[src/rtl/issue_scheduler.sv]
// In-order issue buffer between rename and the shared issue bus: holds renamed
// instructions in a small FIFO and issues the head once its station and the ROB can take it.
module issue_scheduler #(
  parameter int XLEN    = 32,
  parameter int DEPTH   = 4,
  parameter int FLAGS_W = 8
) (
  input  logic                       clk,
  input  logic                       reset_n,
  input  logic                       flush,
  input  logic                       in_valid,
  output logic                       in_ready,
  input  logic [XLEN-1:0]            in_address,
  input  logic [XLEN-1:0]            in_immediate,
  input  logic [5:0]                 in_src_1,
  input  logic [5:0]                 in_src_2,
  input  logic [5:0]                 in_arn,
  input  logic [5:0]                 in_rrn,
  input  logic [FLAGS_W-1:0]         in_flags,
  input  logic [1:0]                 in_st_type,
  input  logic [3:0]                 st_ready,
  input  logic                       rob_ready,
  output logic [3:0]                 issue_valid,
  output logic [XLEN-1:0]            issue_address,
  output logic [XLEN-1:0]            issue_immediate,
  output logic [5:0]                 issue_src_1,
  output logic [5:0]                 issue_src_2,
  output logic [5:0]                 issue_arn,
  output logic [5:0]                 issue_rrn,
  output logic [FLAGS_W-1:0]         issue_flags,
  output logic                       rob_push,
  output logic [$clog2(DEPTH):0]     count,
  output logic [15:0]                stall_cycles
);
  localparam int AW = $clog2(DEPTH);

  typedef struct packed {
    logic [XLEN-1:0]    address;
    logic [XLEN-1:0]    immediate;
    logic [5:0]         src_1;
    logic [5:0]         src_2;
    logic [5:0]         arn;
    logic [5:0]         rrn;
    logic [FLAGS_W-1:0] flags;
    logic [1:0]         st_type;
  } entry_t;

  entry_t        mem [DEPTH];
  entry_t        in_entry, head;
  logic [AW-1:0] wr_ptr, rd_ptr;
  logic          push, fire, head_valid;

  assign in_entry = '{address: in_address, immediate: in_immediate, src_1: in_src_1,
                      src_2: in_src_2, arn: in_arn, rrn: in_rrn, flags: in_flags,
                      st_type: in_st_type};

  assign head       = mem[rd_ptr];
  assign head_valid = (count != '0);
  // No pass-through: a full queue refuses input even if the head fires this cycle.
  assign in_ready   = (count < (AW+1)'(DEPTH)) && !flush;
  assign push       = in_valid && in_ready;
  assign fire       = head_valid && st_ready[head.st_type] && rob_ready && !flush;

  assign issue_valid     = fire ? (4'b0001 << head.st_type) : 4'b0000;
  assign rob_push        = fire;
  assign issue_address   = head.address;
  assign issue_immediate = head.immediate;
  assign issue_src_1     = head.src_1;
  assign issue_src_2     = head.src_2;
  assign issue_arn       = head.arn;
  assign issue_rrn       = head.rrn;
  assign issue_flags     = head.flags;

  always_ff @(posedge clk) begin
    if (push) mem[wr_ptr] <= in_entry;
  end

  always_ff @(posedge clk or negedge reset_n) begin
    if (!reset_n) begin
      wr_ptr <= '0;
      rd_ptr <= '0;
      count  <= '0;
    end else if (flush) begin
      wr_ptr <= '0;
      rd_ptr <= '0;
      count  <= '0;
    end else begin
      if (push) wr_ptr <= wr_ptr + AW'(1);
      if (fire) rd_ptr <= rd_ptr + AW'(1);
      case ({push, fire})
        2'b10:   count <= count + (AW+1)'(1);
        2'b01:   count <= count - (AW+1)'(1);
        default: count <= count;
      endcase
    end
  end

  // Performance counter survives flushes; only reset clears it.
  always_ff @(posedge clk or negedge reset_n) begin
    if (!reset_n)
      stall_cycles <= '0;
    else if (head_valid && !fire && !flush && stall_cycles != 16'hFFFF)
      stall_cycles <= stall_cycles + 16'd1;
  end

endmodule
[config.mk]
export PLATFORM = ihp-sg13g2
export DESIGN_NAME = issue_scheduler
export DESIGN_NICKNAME = d
export VERILOG_FILES = /design/src/rtl/issue_scheduler.sv
export SDC_FILE = /design/constraint.sdc
export NUM_CORES = 1
export LEC_CHECK = 0
export ABC_AREA = 1
export BUFFER_PORTS_ARGS = -buffer_cell sg13g2_buf_4
export CAP_MARGIN = 20
export CELL_PAD_IN_SITES_DETAIL_PLACEMENT = 1
export CELL_PAD_IN_SITES_GLOBAL_PLACEMENT = 1
export CORE_MARGIN = 22
export CORE_UTILIZATION = 35
export DETAILED_ROUTE_END_ITERATION = 12
export GPL_TIMING_DRIVEN = 0
export PLACE_DENSITY_LB_ADDON = 0.1
export SLEW_MARGIN = 20
export SYNTH_ARGS = -nofsm -noshare
export SYNTH_HDL_FRONTEND = slang
export SYNTH_SLANG_ARGS = --single-unit
[constraint.sdc]
create_clock -name clk -period 2.1 [get_ports clk]
set_clock_uncertainty 0.1 [all_clocks]
set_input_delay 0.105 -clock clk [delete_from_list [all_inputs] [get_ports clk]]
set_output_delay 0.105 -clock clk [all_outputs]
set_load 0.005 [all_outputs]
==> impl_results.md, run 1 <==
- Minimum clock period: roughly 2000 ps
- Routability cong.: ~0.55
- Initial antenna violation count: 0
- Synthesized area per cell: 16.3 sq um
- Slew Limit Fails: 0
- Unique masters post-synth: 24
- Crit Path Category: in2reg
- ANT cells: 0
- Mapped Cells: between 2000 and 2500
- CTS tree: built
- Setup crit start kind: input pin
- Final period util: between 90% and 100%
- Die Area: about 0.13 sq mm
- CP Max Fanout: 8
- Vias in the first global route: ~19000
- Worst Path Required: 2150 ps
- Static Leak: around 3200 nW
- Worst-Skew Late Latency: ~290 ps
- Largest net degree at the start of global routing: 9
- TritonRoute pass-1 iters: 7
- GR Overflow Total: 0
- Total power: 31.8 mW
- R2r endpoint: mem[0][30]
- Port bufs: 227
- Sequential share of the synthesized area: 59.7%
- Gr usage total: 10.0%
- Initial drt markers: 617
- Share of post-route cells with drive strength above 1: between 10 and 15%
- Worst setup EP type: register
- Tapcell Cnt: 0
- Fin util: 48.2%
- DR WL/cell: 32.0 microns
- Max Fclk: ~510 MHz
- Die W: ~360 microns
- Hold WC Path Type: in2reg
- Total number of vias: 16900
- Clock Path Buffers: 3
- Setup violators final: 0
- Peak VDD IR: 28.7 mV
- Post-route ant nets: 0
- DR DRC count: 0
- DP Worst Slack: -892 ps
- H-tree levels: 3
- Worst Slack Setup Final: between 100 and 150 ps
- Setup slack, reg-to-reg: ~140 ps
- Fill count: about 6500
- Count of final hold-check violations: 0
- Least-Margin Pin Slew: roughly 290 ps
- Worst hold endpoint: rd_ptr[0]
- TNS Setup: 0 ps
- Power Dens Cells: just under 700 mW/mm^2
- Min-delay src: rob_ready
- Clk Tree Root Cell: buf_16
- Run status: finished clean
- Clock slew at reported path FFs: roughly 30 ps
- Worst hold path depth: 6
- Max-slew headroom: between 80% and 90%
- Num ports: about 230
- WP data arrival: about 2000 ps
- R2R cell count: 10
- First-pass GRT wire length: roughly 150 mm
- Max cap viols: 0
- Drt via density: about 5.5
- CTS Buf Count: 61
- Clock Sinks: approximately 420
- Initial Utilization: a little over a third
- Synthesized flop and latch total: a little over 400
- Synth warnings: 1
- Die Height: around 360 microns
- Pins over their fanout limit: 0
- DPL Wire Length: roughly 75 mm
- # rows: 82
- Core area: between 0.09 and 0.1 sq mm
- Area Growth Syn to Fin: 36.8%
- Post-layout nets: ~3200
- Mapped cell area: approximately 0.034 sq mm
- Post-Route WL: 98.0 mm
- FF-to-FF Start: count[2]
[state kept, by name, indices dropped and copies added (netlist names)]
signal / count
count: 3
mem: 392
rd_ptr: 2
stall_cycles: 16
wr_ptr: 2
[layout by cell type, fill, tap and decap left out, types with 3 or more instances in the layout]
cell           Yosys  routed
buf_2              2      65
nand2_1          530     515
nor2b_2            4       5
nor2_2             0       3
buf_1            150     253
xor2_1             6       6
dfrbpq_2           0       5
nor2b_1            7       6
inv_1            114     115
nand2_2            6      21
dfrbpq_1         415     410
nor3_2             1       5
buf_4              0     235
xnor2_1            9       9
nor3_1             7       3
buf_16             1      66
a21oi_1          297     297
buf_8              3      14
o21ai_1          312     312
a22oi_1           96      96
nand3_1           11      11
tiehi              1     392
dlygate4sd3_1      0     100
nor2_1           114     111
[per-stage QoR]
| step | area [sq um] | hold slack, ps | std cells |
|---|---|---|---|
| after floorplan | 36900 | 63.7 | 2482 |
| after global placement | 40200 | 177 | 2709 |
| after detailed placement | 41300 | 181 | 2865 |
| after CTS | 46300 | 93.2 | 3051 |
| after global routing | 46600 | 106 | 3060 |
| final | 46600 | 123 | 3060 |
[report_power, final]
group,internal (mW),switching [mW],total (mW)
combinational,3.76,4.47,8.23
sequential,15.4,1.15,16.6
clock,4.50,2.45,6.95
[Yosys cell counts, drive strengths merged]
library cell	instances	area [sq um]
a21oi	297	2690
a22oi	96	1040
buf	156	1220
dfrbpq	415	20300
inv	117	646
nand2	536	3910
nand2b	1	14.5
nand3	11	99.8
nor2	114	827
nor2b	11	114
nor3	8	79.8
o21ai	312	2830
or2	1	9.07
tiehi	1	7.26
xnor2	9	131
xor2	6	87.1
[worst max-delay path: stages]
cell and delay (ps):
dlygate4sd3_1 360, buf_4 100, nor2_1 110, nand2_2 130, inv_1 120, nand3_1 100, buf_1 190, buf_2 170
buf_4 140, buf_1 130, buf_1 200, o21ai_1 140
[per-layer routing]
metal	vias to the layer above	wire, microns	global-route usage [%]
Metal4	0	1040	0
Metal2	7870	48200	22.3
Metal3	137	48700	18.1
Metal1	8853	-	-
Metal5	-	0	0
[final cells by class]
class	count	area, sq um	area share (%)
flip-flops and latches	415	20300	43.7
tie cells	392	2840	6.11
clock buffers	65	2950	6.33
plain buffers	155	1240	2.67
inverters	117	657	1.41
repair buffers	513	6600	14.2
multi-input cells	1402	11900	25.6
clock inverters	1	5.44	0.0117
[how the worst max path moves through the flow]
stage | from | end | slack [ps] | cells after the start
6_report | flush | mem[0][30] | 140 | 12
5_1_grt | rd_ptr[0] | stall_cycles[14] | -20 | 20
4_1_cts | rd_ptr[0] | stall_cycles[3] | -5 | 19
3_5_place_dp | rd_ptr[1] | stall_cycles[3] | -890 | 19
3_3_place_gp | rd_ptr[1] | stall_cycles[2] | -300 | 15
2_1_floorplan | stall_cycles[0] | stall_cycles[5] | 450 | 16
[repair_timing]
action,4_1_cts,5_1_grt
setup buffers,20,12
gates cloned,0,0
resized for setup,76,66
pin swaps,11,15
endpoints found under the setup margin,356,285
endpoints found under the hold margin,395,0
hold buffers,100,0
[logic make-up after synthesis]
kind of cell              count (synthesis)  synth area share [%]
buffers and inverters                   273                  5.49
DFF                                     415                  59.7
xor gates and xnor gates                 15                 0.639
other                                     1                0.0213
AOI/OAI and AO/OA                       705                  19.3
and+or+nand+nor                         682                  14.9
No activity file was read; power rests on OpenSTA's default activity.
==> run 2: changes to the inputs <==
clock period = 2.4 ns   (was 2.1 ns; I/O delays follow)
==> run 2 against run 1 <==
  * Final area decreased by 1.1%
  * Combinational power decreased by 15%
  * Die area unchanged
  * Sequential share of layout area increased by 0.48 points
  * Final cell count decreased by 0.78%
  * Critical path type is now reg2out
  * Non-clock buffer count decreased by 24
  * Routed wire length decreased by 0.55%
  * Worst hold slack improved by 21 ps
  * Critical path depth decreased by 2
  * Largest power group unchanged
  * Count of clock-buffer cells in the layout unchanged
==> impl_results.md, run 2 (same netlist as run 1, synthesis figures left out) <==
- Crit Path Category: reg2out
- Initial antenna violation count: 0 (unchanged)
- Static Leak: 3190 nW (+0.76%)
- Post-route ant nets: 0 (unchanged)
- Worst setup EP type: output port
- Clk pwr share: 22.1% (+0.2 points)
- Area Growth Syn to Fin: 35.2%
- Crit path largest cell delay: 260 ps (-100 ps)
- Tapcell Cnt: 0 (unchanged)
- Setup violators final: 0 (unchanged)
- Hold WC Path Type: in2async
- ANT cells: 0 (unchanged)
- CTS Buf Count: 61 (unchanged)
- Minimum clock period: around 2200 ps
- Run status: finished clean
- Sequential power share: 52.6% (+0.4 points)
- Fin util: 47.7% (-0.55 points)
- H-tree levels: 3 (unchanged)
- Least-Margin Pin Slew: 308 ps (+21.7 ps)
- Initial Utilization: 35.3% (unchanged)
- CP endpoint: issue_address[18]
- P_int: 20.5 mW (-13%)
- Port bufs: 227 (unchanged)
- Max Fclk: around 450 MHz
- Worst Path Required: 2180 ps (+30 ps)
- Number of flip-flops in the largest register: 392 (unchanged)
- Pins over their fanout limit: 0 (unchanged)
- # rows: 82 (unchanged)
- GR Overflow Total: 0 (unchanged)
- R2r endpoint: stall_cycles[3]
- Setup slack, reg-to-reg: 170 ps (+40 ps)
- Die W: 356 microns (unchanged)
- Commonest cells after routing, fill and taps aside: nand2_1, dfrbpq_1, tiehi
- Share of post-route cells with drive strength above 1: 11.5% (-2.4 points)
- TritonRoute pass-1 iters: 4 (-3)
- FF-to-FF Start: rd_ptr[0]
- Switching Share: 25.5% (+0.035 points)
- Clk Tree Root Cell: buf_16
- Die Area: 0.127 sq mm (unchanged)
- Commonest non-fill, non-tap cell in the layout: nand2_1
- Clock Path Buffers: 3 (unchanged)
- DR WL/cell: 32.1 microns (+0.23%)
- DR DRC count: 0 (unchanged)
- CP Max Fanout: 8 (unchanged)
- Worst-Skew Late Latency: 290 ps (about the same)
- Routability cong.: 0.554 (unchanged)
- Power Dens Cells: 598 mW/mm^2 (-12%)
- Finished Layout Cells: 3036 (-0.78%)
- Unrepaired setup endpoints after global routing: yes
- Inst Count DP: 2865 (unchanged)
- Slew Limit Fails: 0 (unchanged)
- Largest net degree at the start of global routing: 9 (unchanged)
- Num ports: 228 (unchanged)
- Setup crit start kind: register
- Post-layout nets: 3140 (-0.76%)
- CTS tree: built
- Drt via density: 5.52 (+0.15%)
- Largest registers: mem: 392 flops, stall_cycles: 16 flops, count: 3 flops
- Clock Sinks: 415 (unchanged)
- Post-Route WL: 97.4 mm (-0.55%)
- Total number of vias: 16800 (-0.63%)
- Initial drt markers: 625 (+1.3%)
- Register bank with the most flops: mem
- Fill count: 6549 (+0.48%)
- Peak VDD IR: 25.1 mV (-13%)
- R2R cell count: 19 (+9)
- Psw: 7.01 mW (-13%)
- Max cap viols: 0 (unchanged)
- Max-slew headroom: 87.7% (-0.86 points)
- Comb pwr share: 25.3% (-0.6 points)
- Gr usage total: 9.98% (-0.044 points)
- Critical Path Source: rd_ptr[0]
- Slowest cell on crit path: buf_1
- Clock slew at reported path FFs: 30 ps (about the same)
- Final period util: 92.8%
- CP dominant cell by count: buf_1
- Vias in the first global route: 18800 (-0.56%)
- First-pass GRT wire length: 145 mm (-0.47%)
- WP data arrival: 2010 ps (about the same)
- Crit-path cells: buf_8, buf_2, inv_4, buf_1, buf_4, buf_1, buf_1, nand2_1, a22oi_1, buf_4
- Core area: 0.0966 sq mm (unchanged)
- Count of final hold-check violations: 0 (unchanged)
- DPL Wire Length: 74.8 mm (unchanged)
- Die Height: 356 microns (unchanged)
-- run 2: changes by cell type in the layout (fill, tap and decap cells not counted), sizes merged --
| cell | before | now |
|---|---|---|
| buf | 633 | 609 |
-- run 2: how the worst min path moves through the flow --
| stage | from | endpoint | slack, ps | depth (start not counted) |
|---|---|---|---|---|
| after floorplan | flush | wr_ptr[1] | 80 | 1 |
| after global placement | mem[2][61] | mem[2][61] | 180 | 2 |
| after detailed placement | mem[0][32] | mem[0][32] | 180 | 2 |
| after CTS | reset_n | wr_ptr[1] | 110 | 2 |
| after global routing | reset_n | wr_ptr[1] | 120 | 2 |
| final | reset_n | wr_ptr[0] | 140 | 2 |
-- run 2: power by group through the flow --
stage                     registers, mW  logic, mW  clock network [mW]
after global placement             14.5       6.42                   0
after detailed placement           14.6       6.87                   0
after floorplan                    14.2       3.28                   0
after CTS                          14.5       7.06                6.12
after global routing               14.7       7.83                6.37
final                              14.5       6.96                6.09
-- run 2: what timing repair did --
action,in CTS,in global routing
hold endpoints to repair,394,0
endpoints found under the setup margin,92,231
setup buffers,2,3
hold buffers,100,0
gates resized for setup,18,22
pin swaps,3,5
-- run 2: area by class of cell --
| type | instances | area (sq um) | area share, % |
|---|---|---|---|
| Inverter | 117 | 646 | 1.40 |
| Sequential cell | 415 | 20300 | 44.1 |
| Multi-Input combinational cell | 1402 | 11900 | 25.8 |
| Buffer | 156 | 1220 | 2.66 |
| Clock buffer | 65 | 2950 | 6.40 |
| Clock inverter | 1 | 5.44 | 0.0118 |
| Timing Repair Buffer | 488 | 6170 | 13.4 |
| Tie cell | 392 | 2840 | 6.18 |
-- run 2: layer usage --
layer / GRT usage [%] / share of wire [%] / wire, microns
Metal5: 0 / 0.0082 / 8
Metal4: 0 / 0.97 / 945
Metal3: 18.1 / 50 / 48700
Metal2: 22.2 / 49 / 47800
-- run 2: critical path: cells and delay by family (launching register included) --
family	cells	cell delay [ps]
and+or+nand+nor	1	100
DFF	1	200
buffers and inverters	8	1260
AOI/OAI and AO/OA	1	180
-- run 2: metrics by stage --
step | setup slack [ps] | area, sq um | TNS (ps) | total power, mW | hold WS [ps]
after floorplan | 745 | 36900 | 0 | 17.5 | 78.7
after global placement | 1.02 | 40200 | 0 | 20.9 | 177
after detailed placement | -592 | 41300 | -7500 | 21.4 | 181
after CTS | 1.92 | 46000 | 0 | 27.7 | 108
after global routing | -20.8 | 46100 | -51.2 | 28.9 | 123
final | 172 | 46100 | 0 | 27.5 | 144
==> run 3: changes to the inputs <==
CORE_UTILIZATION = 23   (was 35)
==> run 3 against run 2 <==
  * Flip-flop and latch count stayed put
  * Fmax is 1.7% higher
  * Critical path depth is 3 higher
  * Utilization is 16 points lower
  * Routed wire length is 12% higher
  * Sequential share of layout area is 0.080 points lower
  * Via count is 0.51% higher
  * Clock power is 1% higher
  * Register-to-register slack better by 40 ps
  * Worst hold slack worse by 20 ps
  * Die area is 45% higher
  * Critical endpoint is now mem[0][60]
  * Largest power group unchanged
==> impl_results.md, run 3 (same netlist as run 1, synthesis figures left out) <==
- Run status: finished clean
- Final period util: 91.3% (-1.5 points)
- Num ports: 228 (unchanged)
- Slew Limit Fails: 0 (unchanged)
- Max Fclk: 456 MHz (+1.7%)
- Crit-path cells: dlygate4sd3_1, buf_4, nor2_1, nand2_1, inv_1, nand3_1, buf_1, buf_1, buf_4, buf_1, buf_1, nand2_1, o21ai_1
- Finished Layout Cells: 3038 (+0.066%)
- Fin util: 31.4% (-16 points)
- Setup violators final: 0 (unchanged)
- GR Overflow Total: 0 (unchanged)
- TNS Setup: 0 ps (unchanged)
- Drt via density: 5.54 (+0.44%)
- Number of flip-flops in the largest register: 392 (unchanged)
- Commonest non-fill, non-tap cell in the layout: nand2_1
- Area of the multi-input gates: 0.0119 sq mm (about the same)
- Psw: 7.20 mW (+2.8%)
- Crit-path leading delay family: buffers and inverters
- Static Leak: 6320 nW (+98%)
- Max-slew headroom: 85.6% (-2.2 points)
- Commonest cells after routing, fill and taps aside: nand2_1, dfrbpq_1, tiehi
- Die W: 429 microns (+20%)
- Peak VDD IR: 7.49 mV (-70%)
- Pins over their fanout limit: 0 (unchanged)
- Post-route ant nets: 0 (unchanged)
- Share of post-route cells with drive strength above 1: 11.9% (+0.45 points)
- Routability cong.: 0.504 (-9.0%)
- DP Worst Slack: -801 ps (-209 ps)
- Core area: 0.147 sq mm (+52%)
- Inst Count DP: 2865 (unchanged)
- Tapcell Cnt: 0 (unchanged)
- Total number of vias: 16800 (+0.51%)
- Busiest layer in global routing: Metal2
- Register bank with the most flops: mem
- CP dominant cell by count: buf_1
- Slowest cell on crit path: dlygate4sd3_1
- Largest net degree at the start of global routing: 9 (unchanged)
- Worst setup EP type: register
- Worst Slack Setup Final: 209 ps (+36.8 ps)
- Die Height: 429 microns (+20%)
- Largest registers: mem: 392 flops, stall_cycles: 16 flops, count: 3 flops
- FF+latch area: 0.0203 sq mm (unchanged)
- Die Area: 0.184 sq mm (+45%)
- # rows: 101 (+23%)
- Clock Sinks: 415 (unchanged)
- Comb pwr share: 25.7% (+0.4 points)
- Total power: 27.8 mW (+0.88%)
- First-pass GRT wire length: 157 mm (+8.3%)
- Sequential power share: 52.1% (-0.5 points)
- DPL Wire Length: 84.2 mm (+13%)
- CTS Buf Count: 61 (unchanged)
- Clk pwr share: 22.2% (about the same)
- Metal4 Track Usage GR: 0.0772% (+0.077 points)
- Worst Path Required: 2450 ps (+270 ps)
- Vias in the first global route: 18700 (-0.63%)
- Fill count: 10500 (+61%)
- WP data arrival: 2240 ps (+230 ps)
- Clock Path Buffers: 3 (unchanged)
- Post-Route WL: 110 mm (+12%)
- Clock slew at reported path FFs: 30 ps (about the same)
- Clk Tree Root Cell: buf_16
- Worst-Skew Late Latency: 300 ps (about the same)
- Crit Path Category: in2reg
- Gr usage total: 7.68% (-2.3 points)
- Power Dens Cells: 602 mW/mm^2 (+0.70%)
- Metal2 Usage GRT: 17.9% (-4.2 points)
- TritonRoute pass-1 iters: 4 (unchanged)
- Crit path largest cell delay: 370 ps (+110 ps)
- CTS tree: built
- Buffers and inverters on the worst path: 8 (unchanged)
- CP Max Fanout: 8 (unchanged)
- Minimum clock period: 2190 ps (-36.8 ps)
- Hold WC Path Type: in2async
- Setup crit start kind: input pin
- H-tree levels: 3 (unchanged)
- GRT Metal3 Usage: 13.1% (-4.9 points)
- Initial antenna violation count: 0 (unchanged)
- Least-Margin Pin Slew: 362 ps (+54.3 ps)
- ANT cells: 0 (unchanged)
- Max cap viols: 0 (unchanged)
- DR DRC count: 0 (unchanged)
- Initial Utilization: 23.2% (-12 points)
- Count of final hold-check violations: 0 (unchanged)
- P_int: 20.6 mW (+0.21%)
- Post-layout nets: 3142 (+0.064%)
- Switching Share: 25.9% (+0.48 points)
- Initial drt markers: 608 (-2.7%)
- Area Growth Syn to Fin: 35.5%
- Port bufs: 227 (unchanged)
- DR WL/cell: 36.1 microns (+12%)
## run 3: stage by stage
stage / hold slack (ps) / area [sq um]
floorplan: 78.7 / 36900
global placement: 178 / 40200
detailed placement: 181 / 41300
CTS: 73.2 / 46000
finish: 125 / 46100
global route: 85.7 / 46100
## run 3: final cells by class
cell class	count	area share [%]
Tie cell	392	6.17
Multi-Input combinational cell	1402	25.7
Inverter	117	1.40
Clock inverter	1	0.0118
Timing Repair Buffer	491	13.6
Buffer	155	2.65
Clock buffer	65	6.39
Sequential cell	415	44.1
## run 3: per-layer routing
| metal | wire length, microns | up-vias |
|---|---|---|
| Metal2 | 56600 | 7856 |
| Metal5 | 31 | - |
| Metal4 | 1520 | 6 |
| Metal1 | - | 8824 |
| Metal3 | 51500 | 152 |
## run 3: repair_timing
item                       in CTS  in global routing
pin swaps                       4                  6
setup buffers                   2                  6
hold endpoints to repair      399                  0
hold buffers                  100                  0
gates resized for setup        33                 24
setup endpoints to repair     146                176
## run 3: final timing paths
check / startpoint / end / slack, ps / cells after the start
setup / recovery: flush / mem[0][60] / 210 / 13
hold / removal: reset_n / wr_ptr[1] / 120 / 2
setup reg to reg: rd_ptr[1] / stall_cycles[13] / 210 / 18
hold reg to reg: mem[2][36] / mem[2][36] / 190 / 2
max in group asynchronous: reset_n / stall_cycles[11] / 1580 / 4
min in group clk: mem[2][36] / mem[2][36] / 190 / 2
## run 3: power groups by stage
stage	sequential [mW]	combinational, mW	clock, mW
2_1_floorplan	14.2	3.28	0
3_3_place_gp	14.5	6.73	0
3_5_place_dp	14.5	7.14	0
4_1_cts	14.5	7.34	6.26
5_1_grt	14.7	8.16	6.51
6_report	14.5	7.14	6.17
